`src/rtl/simd_pkg.sv`:
```
// Shared definitions for the 4-lane 12-bit SIMD adder datapath.
// Used by the operand packer, the SIMD adder wrapper and the result unpacker.
//   LANE_W  : width of one lane
//   LANES   : lanes per packed word
//   SIMD_W  : packed word width
//   CNT_W   : width of a lane index
//   state_t : packer FSM states
//   lane_lsb: bit position of lane k's LSB (lane 0 sits in the top bits)
package simd_pkg;
  localparam int LANE_W = 12;
  localparam int LANES  = 4;
  localparam int SIMD_W = LANE_W * LANES;
  localparam int CNT_W  = $clog2(LANES);

  typedef enum logic {
    FILL = 1'b0,
    HOLD = 1'b1
  } state_t;

  function automatic int lane_lsb(input int k);
    return SIMD_W - LANE_W * (k + 1);
  endfunction
endpackage

```
`src/rtl/simd_idle_timer.sv`:
```
// Idle timer: counts enabled cycles and pulses expired on the TIMEOUT-th one.
// Ports:
//   clk     in  clock
//   rst     in  synchronous active-low reset
//   enable  in  count this cycle
//   clear   in  return the count to zero (wins over enable)
//   expired out high during the TIMEOUT-th consecutive enabled cycle
// TIMEOUT = 0 disables expiry entirely.
module simd_idle_timer #(
  parameter int TIMEOUT = 8
) (
  input  logic clk,
  input  logic rst,
  input  logic enable,
  input  logic clear,
  output logic expired
);
  localparam int CW = (TIMEOUT > 1) ? $clog2(TIMEOUT) : 1;

  logic [CW-1:0] count_q, count_d;

  always_comb begin
    expired = 1'b0;
    count_d = count_q;
    if (clear) begin
      count_d = '0;
    end else if (enable) begin
      // Expiry is flagged while the last idle cycle is in progress, so the
      // owner acts on the same edge that would have completed the count.
      if ((TIMEOUT > 0) && (count_q == CW'(TIMEOUT - 1))) begin
        expired = 1'b1;
        count_d = '0;
      end else begin
        count_d = count_q + CW'(1);
      end
    end
  end

  always_ff @(posedge clk) begin
    if (!rst) count_q <= '0;
    else      count_q <= count_d;
  end
endmodule

```
`src/rtl/simd_add4_operand_packer.sv`:
```
// Packs scalar (a,b) operand pairs into LANES-wide words for the SIMD adder.
// Ports:
//   clk, rst            clock, synchronous active-low reset
//   in_valid/in_ready   scalar input handshake
//   in_a, in_b          scalar operands (LANE_W bits, passed bit-exact)
//   in_last             close the current group after this element
//   out_valid/out_ready packed output handshake
//   out_a, out_b        packed operands, lane 0 in the top bits
//   out_mask            out_mask[LANES-1-k] set when lane k carries data
// A group closes on its LANES-th element, on in_last, or after
// FLUSH_TIMEOUT idle cycles with at least one lane filled.
module simd_add4_operand_packer
  import simd_pkg::*;
#(
  parameter int FLUSH_TIMEOUT = 8
) (
  input  logic              clk,
  input  logic              rst,
  input  logic              in_valid,
  output logic              in_ready,
  input  logic [LANE_W-1:0] in_a,
  input  logic [LANE_W-1:0] in_b,
  input  logic              in_last,
  output logic              out_valid,
  input  logic              out_ready,
  output logic [SIMD_W-1:0] out_a,
  output logic [SIMD_W-1:0] out_b,
  output logic [LANES-1:0]  out_mask
);
  state_t             state_q, state_d;
  logic [CNT_W-1:0]   cnt_q, cnt_d;
  logic [SIMD_W-1:0]  buf_a_q, buf_a_d;
  logic [SIMD_W-1:0]  buf_b_q, buf_b_d;
  logic [LANES-1:0]   buf_mask_q, buf_mask_d;
  logic               out_valid_q, out_valid_d;
  logic [SIMD_W-1:0]  out_a_q, out_a_d;
  logic [SIMD_W-1:0]  out_b_q, out_b_d;
  logic [LANES-1:0]   out_mask_q, out_mask_d;

  logic accept, drain, slot_free, timer_en, expired;

  assign in_ready  = (state_q == FILL);
  assign accept    = in_valid & in_ready;
  assign drain     = out_valid_q & out_ready;
  assign slot_free = ~out_valid_q | out_ready;

  // Idle only counts while a partial group is open and nothing arrives.
  assign timer_en  = (state_q == FILL) && (cnt_q != '0) && !accept;

  simd_idle_timer #(
    .TIMEOUT(FLUSH_TIMEOUT)
  ) u_idle_timer (
    .clk    (clk),
    .rst    (rst),
    .enable (timer_en),
    .clear  (!timer_en),
    .expired(expired)
  );

  always_comb begin
    state_d     = state_q;
    cnt_d       = cnt_q;
    buf_a_d     = buf_a_q;
    buf_b_d     = buf_b_q;
    buf_mask_d  = buf_mask_q;
    out_valid_d = out_valid_q;
    out_a_d     = out_a_q;
    out_b_d     = out_b_q;
    out_mask_d  = out_mask_q;

    if (drain) out_valid_d = 1'b0;

    case (state_q)
      FILL: begin
        if (accept) begin
          for (int k = 0; k < LANES; k++) begin
            if (cnt_q == CNT_W'(k)) begin
              buf_a_d[lane_lsb(k) +: LANE_W] = in_a;
              buf_b_d[lane_lsb(k) +: LANE_W] = in_b;
              buf_mask_d[LANES-1-k]          = 1'b1;
            end
          end
          if ((cnt_q == CNT_W'(LANES - 1)) || in_last) begin
            state_d = HOLD;
            cnt_d   = '0;
          end else begin
            cnt_d = cnt_q + CNT_W'(1);
          end
        end else if (expired) begin
          state_d = HOLD;
          cnt_d   = '0;
        end
      end
      HOLD: begin
        // Buffer lanes never written are still zero from the last clear.
        if (slot_free) begin
          out_valid_d = 1'b1;
          out_a_d     = buf_a_q;
          out_b_d     = buf_b_q;
          out_mask_d  = buf_mask_q;
          buf_a_d     = '0;
          buf_b_d     = '0;
          buf_mask_d  = '0;
          state_d     = FILL;
        end
      end
      default: state_d = FILL;
    endcase
  end

  // Group buffer -> output register boundary
  always_ff @(posedge clk) begin
    if (!rst) begin
      state_q     <= FILL;
      cnt_q       <= '0;
      buf_a_q     <= '0;
      buf_b_q     <= '0;
      buf_mask_q  <= '0;
      out_valid_q <= 1'b0;
      out_a_q     <= '0;
      out_b_q     <= '0;
      out_mask_q  <= '0;
    end else begin
      state_q     <= state_d;
      cnt_q       <= cnt_d;
      buf_a_q     <= buf_a_d;
      buf_b_q     <= buf_b_d;
      buf_mask_q  <= buf_mask_d;
      out_valid_q <= out_valid_d;
      out_a_q     <= out_a_d;
      out_b_q     <= out_b_d;
      out_mask_q  <= out_mask_d;
    end
  end

  assign out_valid = out_valid_q;
  assign out_a     = out_a_q;
  assign out_b     = out_b_q;
  assign out_mask  = out_mask_q;
endmodule
```
`config.mk`:
```
export PLATFORM = asap7
export DESIGN_NAME = simd_add4_operand_packer
export DESIGN_NICKNAME = d
export VERILOG_FILES = /design/src/rtl/simd_pkg.sv /design/src/rtl/simd_idle_timer.sv /design/src/rtl/simd_add4_operand_packer.sv
export SDC_FILE = /design/constraint.sdc
export NUM_CORES = 1
export LEC_CHECK = 0
export BUFFER_PORTS_ARGS = -buffer_cell BUFx3_ASAP7_75t_R
export CORE_UTILIZATION = 52
export CORNER = BC
export CTS_CLUSTER_DIAMETER = 40
export DETAILED_ROUTE_END_ITERATION = 10
export PLACE_DENSITY = 0.74
export SYNTH_ARGS = -nofsm -noshare
export SYNTH_HDL_FRONTEND = slang
export SYNTH_HIERARCHICAL = 1
export SYNTH_MINIMUM_KEEP_SIZE = 0
export SYNTH_SLANG_ARGS = --single-unit
```
`constraint.sdc`:
```
# times in ps, capacitances in fF
create_clock -name clk -period 250 [get_ports clk]
set_clock_uncertainty 15 [all_clocks]
set_input_delay 12.5 -clock clk [delete_from_list [all_inputs] [get_ports clk]]
set_output_delay 12.5 -clock clk [all_outputs]
set_load 1 [all_outputs]
```
==> impl_metrics.tcl, run 1 <==
set metrics [dict create \
    fin_tns_setup_ps 0 \
    die_h_um 17.2 \
    vias 9212 \
    cts.htree.levels 1 \
    drv_slew 0 \
    dpl_cell_area_sq_um 131 \
    io_buffers 130 \
    start_util 0.535 \
    startpoint_type "register" \
    grt_max_degree 66 \
    timing.fmax_ghz 4.14 \
    dp_hpwl_um 1690 \
    synth_cell_types 29 \
    setup_violations 0 \
    seq_area_frac_synth 0.503 \
    hold_ws_ps 2.36 \
    m2Wirelength_um 1000 \
    crit_fanout 64 \
    wl_m3_um 1300 \
    tightest_slew_ps 175 \
    clk_pin_slew_ps 13 \
    clock_latency_ps 69 \
    io_pins 131 \
    nets 1209 \
    wl_um 2710 \
    rsz0062_at_grt "false" \
    cts_tree "built" \
    crit_chain "BUFx3 > AND3x1 > BUFx2 > NAND2x1 > BUFx2 > NAND2x1" \
    firstDrtPassIters 4 \
    first_iter_violations 270 \
    grt_pass1_wl_um 4210 \
    final_common_cell "DFFHQNx1" \
    layout-drive-gt1-share 0.428 \
    grt_pass1_vias 8253 \
    clockBufferDepth 3 \
    fin_area_sq_um 147 \
    required_ps 296 \
    crit_path_top_delay_cell "DFFHQNx2" \
    routed_via_density 7.07 \
    ys_warn_count 33 \
    rows 55 \
    area_delta_synth_final_pct 22.6 \
    max_slew_margin 0.453 \
    hold_viol_final 0 \
    post-route-period-util 0.965 \
    crit_path_end_kind "register" \
    syn_area_sq_um 120 \
    synth-async-reset-ratio 0 \
    wl_m4_um 320 \
    synth_cells 931 \
    final_cell_mix "DFFHQNx1 (206), INVx1 (186), BUFx2 (157)" \
    coreArea_sq_um 225 \
    cp.buffers_inverters 3 \
    cp_top_family "buffers and inverters" \
    period_minus_slack_ps 241 \
    placedCellCount 1116 \
    hold_path_class "primary input to register" \
    final_antenna_net_count 0 \
    r2r_slack_ps 9 \
    antenna_cells 0 \
    wire_per_inst_um 2.08 \
    grt.overflow.total 0 \
    arrival_ps 287 \
    synth-seq-cells 207 \
    max-cap-violations 0 \
    syn_area_per_cell_sq_um 0.129 \
    cts_made_buffers 23 \
    power.density_nw_per_um2 18700 \
    max_stage_delay_ps 47 \
    cts_root_buf "BUFx4" \
    leakagePower_nw 97.9 \
    gp_congestion 0.552 \
    drc 0 \
    dieArea_sq_um 296 \
    path_class "register to register" \
    synth_fp_nets 960 \
    ys.flop_type "DFFHQNx1" \
    peakVddDrop_uv 6000 \
    clock-sinks 207 \
    grt_usage 0.108 \
    fin_cells 1303 \
    outcome "completed" \
    die_x_um 17.2 \
]
final timing paths:
check / startpoint / to / depth (start not counted)
max: state_q / buf_a_q[33] / 6
min: in_b[11] / buf_b_q[23] / 7
max reg2reg: state_q / buf_a_q[33] / 6
min reg2reg: buf_a_q[33] / buf_a_q[33] / 2
through the flow:
step	utilization	worst slack, ps	power (mW)
final	0.656	8.74	2.75
after global routing	0.656	2.73	2.81
after CTS	0.656	6.22	2.75
after detailed placement	0.584	14.4	1.81
after global placement	0.584	13.1	1.81
after floorplan	-	1.58	1.71
worst register-to-register path, stage delays in order (launching register included):
cell and delay (ps):
DFFHQNx2 47, BUFx3 40, AND3x1 81, BUFx2 20, NAND2x1 7, BUFx2 15
NAND2x1 8
Yosys cell counts (3+ instances only):
cell type,count,share of area
OA211x2,102,0.099
AND3x2,4,0.0034
BUFx3,12,0.0087
DFFHQNx1,207,0.50
AO21x1,46,0.034
OA21x2,3,0.0025
INVx1,186,0.068
AO21x2,41,0.035
AND3x1,74,0.054
AO32x1,20,0.019
AO33x2,6,0.0073
NAND2x1,73,0.053
OR3x1,68,0.050
BUFx2,61,0.037
AND2x2,5,0.0036
BUFx6f,3,0.0036
INVx2,3,0.0015
per-layer routing:
metal | up-vias | GRT usage | part of all wire
M1 | 3575 | - | -
M2 | 4855 | 0.259 | 0.37
M3 | 662 | 0.212 | 0.48
M4 | 120 | 0.0290 | 0.12
M5 | 0 | 0.0255 | 0.032
M6 | 0 | 0 | 0
M7 | - | 0 | 0
sequential cells by signal, indices dropped and copies added, names as in the netlist:
| register | flops |
|---|---|
| buf_mask_q | 4 |
| out_a | 48 |
| out_b | 48 |
| buf_b_q | 48 |
| buf_a_q | 48 |
| state_q | 1 |
| u_idle_timer/count_q | 3 |
| cnt_q | 2 |
| out_valid | 1 |
| out_mask | 4 |
repair_timing:
item / 4_1_cts / 5_1_grt
endpoints found under the setup margin: 0 / 1
hold buffers: 149 / 0
hold endpoints to repair: 134 / 0
setup buffers: 0 / 0
resized for setup: 0 / 1
final cells by class:
| type | count | area, sq um |
|---|---|---|
| Sequential cell | 207 | 60.4 |
| Multi-Input combinational cell | 459 | 45.6 |
| Clock buffer | 37 | 5.09 |
| Clock inverter | 1 | 0.0729 |
| Timing Repair Buffer | 300 | 24.5 |
| Inverter | 189 | 8.33 |
| Tap cell | 110 | 3.21 |
| Fill cell | 1091 | 77.3 |
where the power goes:
| part | leakage, nW | internal [mW] | switching [mW] |
|---|---|---|---|
| Clock | 4.19 | 0.489 | 0.430 |
| Sequential | 33.9 | 1.36 | 0.0259 |
| Combinational | 59.8 | 0.233 | 0.217 |
cell families after synthesis:
family	after synthesis	synth area share
AO/OA/AOI/OAI	224	0.204
AND/OR/NAND/NOR	234	0.173
XOR/XNOR	1	0.00134
buffers and inverters	265	0.119
flip-flops	207	0.503
No activity file was read; power rests on OpenSTA's default activity.
==> inputs of run 2 (changes only) <==
- ABC_AREA: unset -> 1
- CORE_UTILIZATION: 52 -> 54
- CTS_BUF_LIST: unset -> BUFx8_ASAP7_75t_R
- GPL_TIMING_DRIVEN: unset -> 0
- PLACE_DENSITY: 0.74 -> 0.76
==> run 2 against run 1 <==
Effect of this change: worst hold slack hardly changed; sequential share of layout area down 4.6 points; design area increased by 13%; critical path depth up 3; die area rose by 6.6%; first-iteration DRC count fell by 22%; power up 5.9%; synthesized cell count rose by 13%; highest routed layer unchanged; worst setup slack worse by 0.14 ps; cell count grew 14%; via count rose by 3.2%.
==> impl_metrics.tcl, run 2 <==
set metrics [dict create \
    required_ps 289 \
    crit_chain "BUFx3 > NAND2x1 > NOR2x1 > NAND2x2 > NOR2x2 > AND3x2 > OAI21x1 > OA21x2 > OA21x2" \
    cts.htree.levels 1 \
    peakVddDrop_uv 9330 \
    dieArea_sq_um 315 \
    cp_common_cell "OA21x2" \
    placedCellCount 1299 \
    area_delta_synth_final_pct 23.5 \
    max-cap-violations 0 \
    cts_tree "built" \
    synth_cells 1053 \
    hold_ws_ps 2.38 \
    first_iter_violations 211 \
    crit_path_top_delay_cell "DFFHQNx2" \
    max_stage_delay_ps 54 \
    cp.buffers_inverters 1 \
    final_common_cell "INVx1" \
    final_antenna_net_count 0 \
    crit_path_end_kind "register" \
    rsz0062_at_grt "false" \
    period_minus_slack_ps 241 \
    hold_viol_final 0 \
    cts_made_buffers 24 \
    r2r_slack_ps 9 \
    drc 0 \
    hold_path_class "primary input to register" \
    startpoint_type "register" \
    timing.fmax_ghz 4.14 \
    clockBufferDepth 3 \
    firstDrtPassIters 4 \
    fin_cells 1491 \
    yosysTopAreaCell "DFFHQNx1" \
    gp_congestion 0.576 \
    grt_pass1_wl_um 4520 \
    arrival_ps 280 \
    io_buffers 130 \
    outcome "completed" \
    wire_per_inst_um 1.90 \
    ys.flop_type "DFFHQNx1" \
    layout-drive-gt1-share 0.325 \
    antenna_cells 0 \
    cts_root_buf "BUFx8" \
    synth_cell_types 24 \
    grt_pass1_vias 9117 \
    wl_um 2830 \
    postCtsSetupBuffers 0 \
    tightest_slew_ps 63.1 \
    final_cell_mix "INVx1 (224), DFFHQNx1 (206), BUFx2 (199)" \
    crit_fanout 10 \
    yosysMostFrequentCell "INVx1" \
    setup_violations 0 \
    cp_top_family "simple AND/OR/NAND/NOR gates" \
    routed_via_density 6.37 \
    synth_top_area_share 0.450 \
    path_class "register to register" \
    die_x_um 17.8 \
    clk_pin_slew_ps 12 \
    fillCellCount 1268 \
    synth_fp_nets 1082 \
    synth-async-reset-ratio 0 \
    post-route-period-util 0.966 \
    rows 58 \
    ys_warn_count 33 \
    clock-sinks 207 \
    dp_hpwl_um 2000 \
    vias 9505 \
    syn_area_sq_um 134 \
    synth-seq-cells 207 \
    drv_slew 0 \
    max_slew_margin 0.803 \
    synthTopCellsByCount "INVx1 (220), DFFHQNx1 (207), AOI21x1 (173)" \
    power_mw 2.91 \
    coreArea_sq_um 246 \
    syn_area_per_cell_sq_um 0.127 \
    io_pins 131 \
    die_h_um 17.8 \
    grt.overflow.total 0 \
    start_util 0.545 \
    power.density_nw_per_um2 17600 \
    nets 1386 \
    fin_tns_setup_ps 0 \
    grt_max_degree 14 \
    seq_area_frac_synth 0.450 \
    synthTopCellsByArea "DFFHQNx1 (45%), AOI21x1 (15%), INVx1 (7.2%)" \
    clock_latency_ps 62 \
    leakagePower_nw 101 \
    grt_usage 0.109 \
]
## run 2: final cells by class
| type | count | area [sq um] | area share |
|---|---|---|---|
| sequential | 207 | 60.4 | 0.365 |
| multi-input combinational | 551 | 58.2 | 0.352 |
| timing repair buffer | 278 | 22.2 | 0.134 |
| inverter | 223 | 9.83 | 0.0593 |
| buffer | 72 | 5.73 | 0.0346 |
| clock buffer | 28 | 4.90 | 0.0296 |
| tap | 116 | 3.38 | 0.0204 |
| clock inverter | 16 | 1.01 | 0.00607 |
## run 2: final timing paths
kind,startpoint,endpoint,cells past startpoint
hold reg to reg,out_b[30],out_b[30],1
setup / recovery,state_q,cnt_q[0],9
hold / removal,in_b[9],buf_b_q[45],7
setup reg to reg,state_q,cnt_q[0],9
## run 2: cell families (layout without fill, tap and decap cells)
logic type / Yosys count / in the layout / share of synthesized area
simple gates: 222 / 222 / 0.166
flops: 207 / 207 / 0.450
buf+inv: 295 / 617 / 0.116
compound gates: 329 / 329 / 0.267
## run 2: what timing repair did
action | CTS | global route
setup endpoints to repair | 0 | 2
endpoints found under the hold margin | 116 | 0
resized for setup | 0 | 2
hold buffers | 148 | 0
## run 2: worst min-delay path, cell delays in order
cell,delay (ps)
BUFx2,10
BUFx2,12
BUFx3,11
BUFx2,15
INVx1,6
OR4x1,13
AOI21x1,8
## run 2: routing by layer
layer	wire length, um	part of all wire	vias to the layer above	track usage
M1	-	-	3906	-
M2	1110	0.39	4938	0.255
M3	1360	0.48	528	0.218
M4	259	0.092	133	0.0314
M5	106	0.037	0	0.0265
M6	0	0	0	0
M7	0	0	-	0
## run 2: where the power goes
part / internal [mW] / switching (mW) / total, mW
Sequential: 1.35 / 0.0513 / 1.40
Clock: 0.527 / 0.474 / 1.00
Combinational: 0.226 / 0.282 / 0.508
## run 2: stage by stage
stage / worst slack (ps) / util / cell area (sq um)
floorplan: 18.5 / - / 134
global placement: 6.56 / 0.605 / 149
detailed placement: 5.65 / 0.605 / 149
CTS: 7.91 / 0.673 / 166
global route: 4.37 / 0.673 / 166
finish: 8.60 / 0.673 / 166
==> inputs of run 3 (changes only) <==
- ABC_AREA: 1 -> unset
- CORE_UTILIZATION: 54 -> 50
- HOLD_SLACK_MARGIN: unset -> 2.0
- PLACE_DENSITY: 0.76 -> 0.71
==> run 3 against run 2 <==
Effect of this change: power shrank 4.1%; worst hold slack gained 1.2 ps; largest cell class unchanged; highest routed layer unchanged; design area shrank 9.4%; clock power shrank 5%.
==> impl_metrics.tcl, run 3 (synthesis gave the netlist of run 1 again) <==
set metrics [dict create \
    cts.htree.levels 1 \
    vias 9343 \
    clock_latency_ps 61 \
    final_cell_mix "DFFHQNx1 (206), INVx1 (195), BUFx2 (193)" \
    area_delta_synth_final_pct 25.0 \
    layout_setup_ws_ps 11.3 \
    crit_path_top_delay_cell "DFFHQNx2" \
    power.density_nw_per_um2 18600 \
    max-cap-violations 0 \
    rsz0062_at_grt "false" \
    die_x_um 17.5 \
    dp_hpwl_um 2040 \
    drv_slew 0 \
    post-place-ws_ps -18.1 \
    nets 1249 \
    start_util 0.505 \
    gp_congestion 0.586 \
    cts_tree "built" \
    final_antenna_net_count 0 \
    fin_tns_setup_ps 0 \
    clk_pin_slew_ps 12 \
    dieArea_sq_um 306 \
    grt_usage 0.112 \
    antenna_cells 0 \
    tightest_slew_ps 56.0 \
    routed_via_density 6.94 \
    timing.fmax_ghz 4.19 \
    cp.buffers_inverters 4 \
    outcome "completed" \
    io_buffers 130 \
    grt.overflow.total 0 \
    grt_max_degree 20 \
    max_slew_margin 0.825 \
    max_stage_delay_ps 50 \
    crit_path_end_kind "register" \
    hold_path_class "primary input to register" \
    clockBufferDepth 3 \
    cp_common_cell "INVx1" \
    crit_fanout 19 \
    cts_root_buf "BUFx8" \
    grt_pass1_vias 8602 \
    wl_um 2860 \
    io_pins 131 \
    period_minus_slack_ps 239 \
    postCtsSetupBuffers 0 \
    drc 0 \
    cp_top_family "simple AND/OR/NAND/NOR gates" \
    arrival_ps 275 \
    hold_viol_final 0 \
    clock-sinks 207 \
    coreArea_sq_um 238 \
    final_common_cell "DFFHQNx1" \
    wire_per_inst_um 2.12 \
    leakagePower_nw 101 \
    cts_made_buffers 24 \
    rows 57 \
    path_class "register to register" \
    die_h_um 17.5 \
    setup_violations 0 \
    grt_pass1_wl_um 4390 \
    first_iter_violations 270 \
    post-route-period-util 0.955 \
    peakVddDrop_uv 6770 \
    required_ps 286 \
    crit_chain "INVx2 > BUFx3 > NOR3x2 > INVx1 > OR5x1 > INVx1 > OAI21x1 > OR2x2 > AOI21x1" \
    power_mw 2.79 \
    firstDrtPassIters 4 \
    layout-drive-gt1-share 0.440 \
    startpoint_type "register" \
]
run 3: cell count changes in the layout (fill, tap and decap cells not counted), sizes merged, moves of 16 or more:
cell / change
AND2: -19
INV: -39
NAND2: -35
NAND3: -29
AO32: +20
AOI21: -172
OR3: +68
OAI21: -48
AND3: +75
NOR2: -16
OA211: +102
OR4: -23
run 3: area by class of cell:
cell class	instances	area (sq um)
fillers	1248	87.6
flip-flops and latches	207	60.4
multi-input cells	459	45.6
repair buffers	264	21.1
inverters	189	8.31
plain buffers	75	5.88
clock buffers	28	4.90
well taps	114	3.32
clock inverters	11	0.554
run 3: what timing repair did:
action                                  CTS  global route
hold buffers                            134             0
gates cloned                              0             0
endpoints found under the setup margin    3             2
endpoints found under the hold margin   106             0
resized for setup                         1             1
run 3: report_power, final:
part           switching [mW]  internal, mW  total (mW)
Clock                   0.436         0.516       0.952
Sequential             0.0250          1.36        1.38
Combinational           0.223         0.235       0.458
Total                   0.684          2.11        2.79
run 3: per-layer routing:
layer / vias to the layer above / global-route usage / routed length, um
M3: 649 / 0.226 / 1350
M6: 0 / 0 / 0
M1: 3655 / - / -
M4: 130 / 0.0264 / 321
M7: - / 0 / 0
M5: 0 / 0.0267 / 117
M2: 4909 / 0.266 / 1070
run 3: path summary, 6_finish.rpt:
| path | endpoint | slack [ps] | start | cells after the start |
|---|---|---|---|---|
| max reg2reg | state_q | 11 | state_q | 9 |
| min | buf_a_q[20] | 4 | in_a[8] | 6 |
| max | state_q | 11 | state_q | 9 |
| min reg2reg | buf_a_q[31] | 29 | buf_a_q[31] | 2 |
run 3: worst min-delay path: stages:
cell,delay [ps]
BUFx2,11
BUFx3,11
BUFx2,12
AND3x1,12
BUFx2,17
AO32x1,16
run 3: stage by stage:
| step | hold WS [ps] | cell area, sq um | instances | util |
|---|---|---|---|---|
| 2_1_floorplan | -1.78 | 120 | 931 | - |
| 3_3_place_gp | 12.4 | 135 | 1175 | 0.568 |
| 5_1_grt | 2.80 | 150 | 1347 | 0.631 |
| 6_report | 3.58 | 150 | 1347 | 0.631 |
| 4_1_cts | 2.27 | 150 | 1347 | 0.631 |
| 3_5_place_dp | 12.7 | 135 | 1175 | 0.568 |
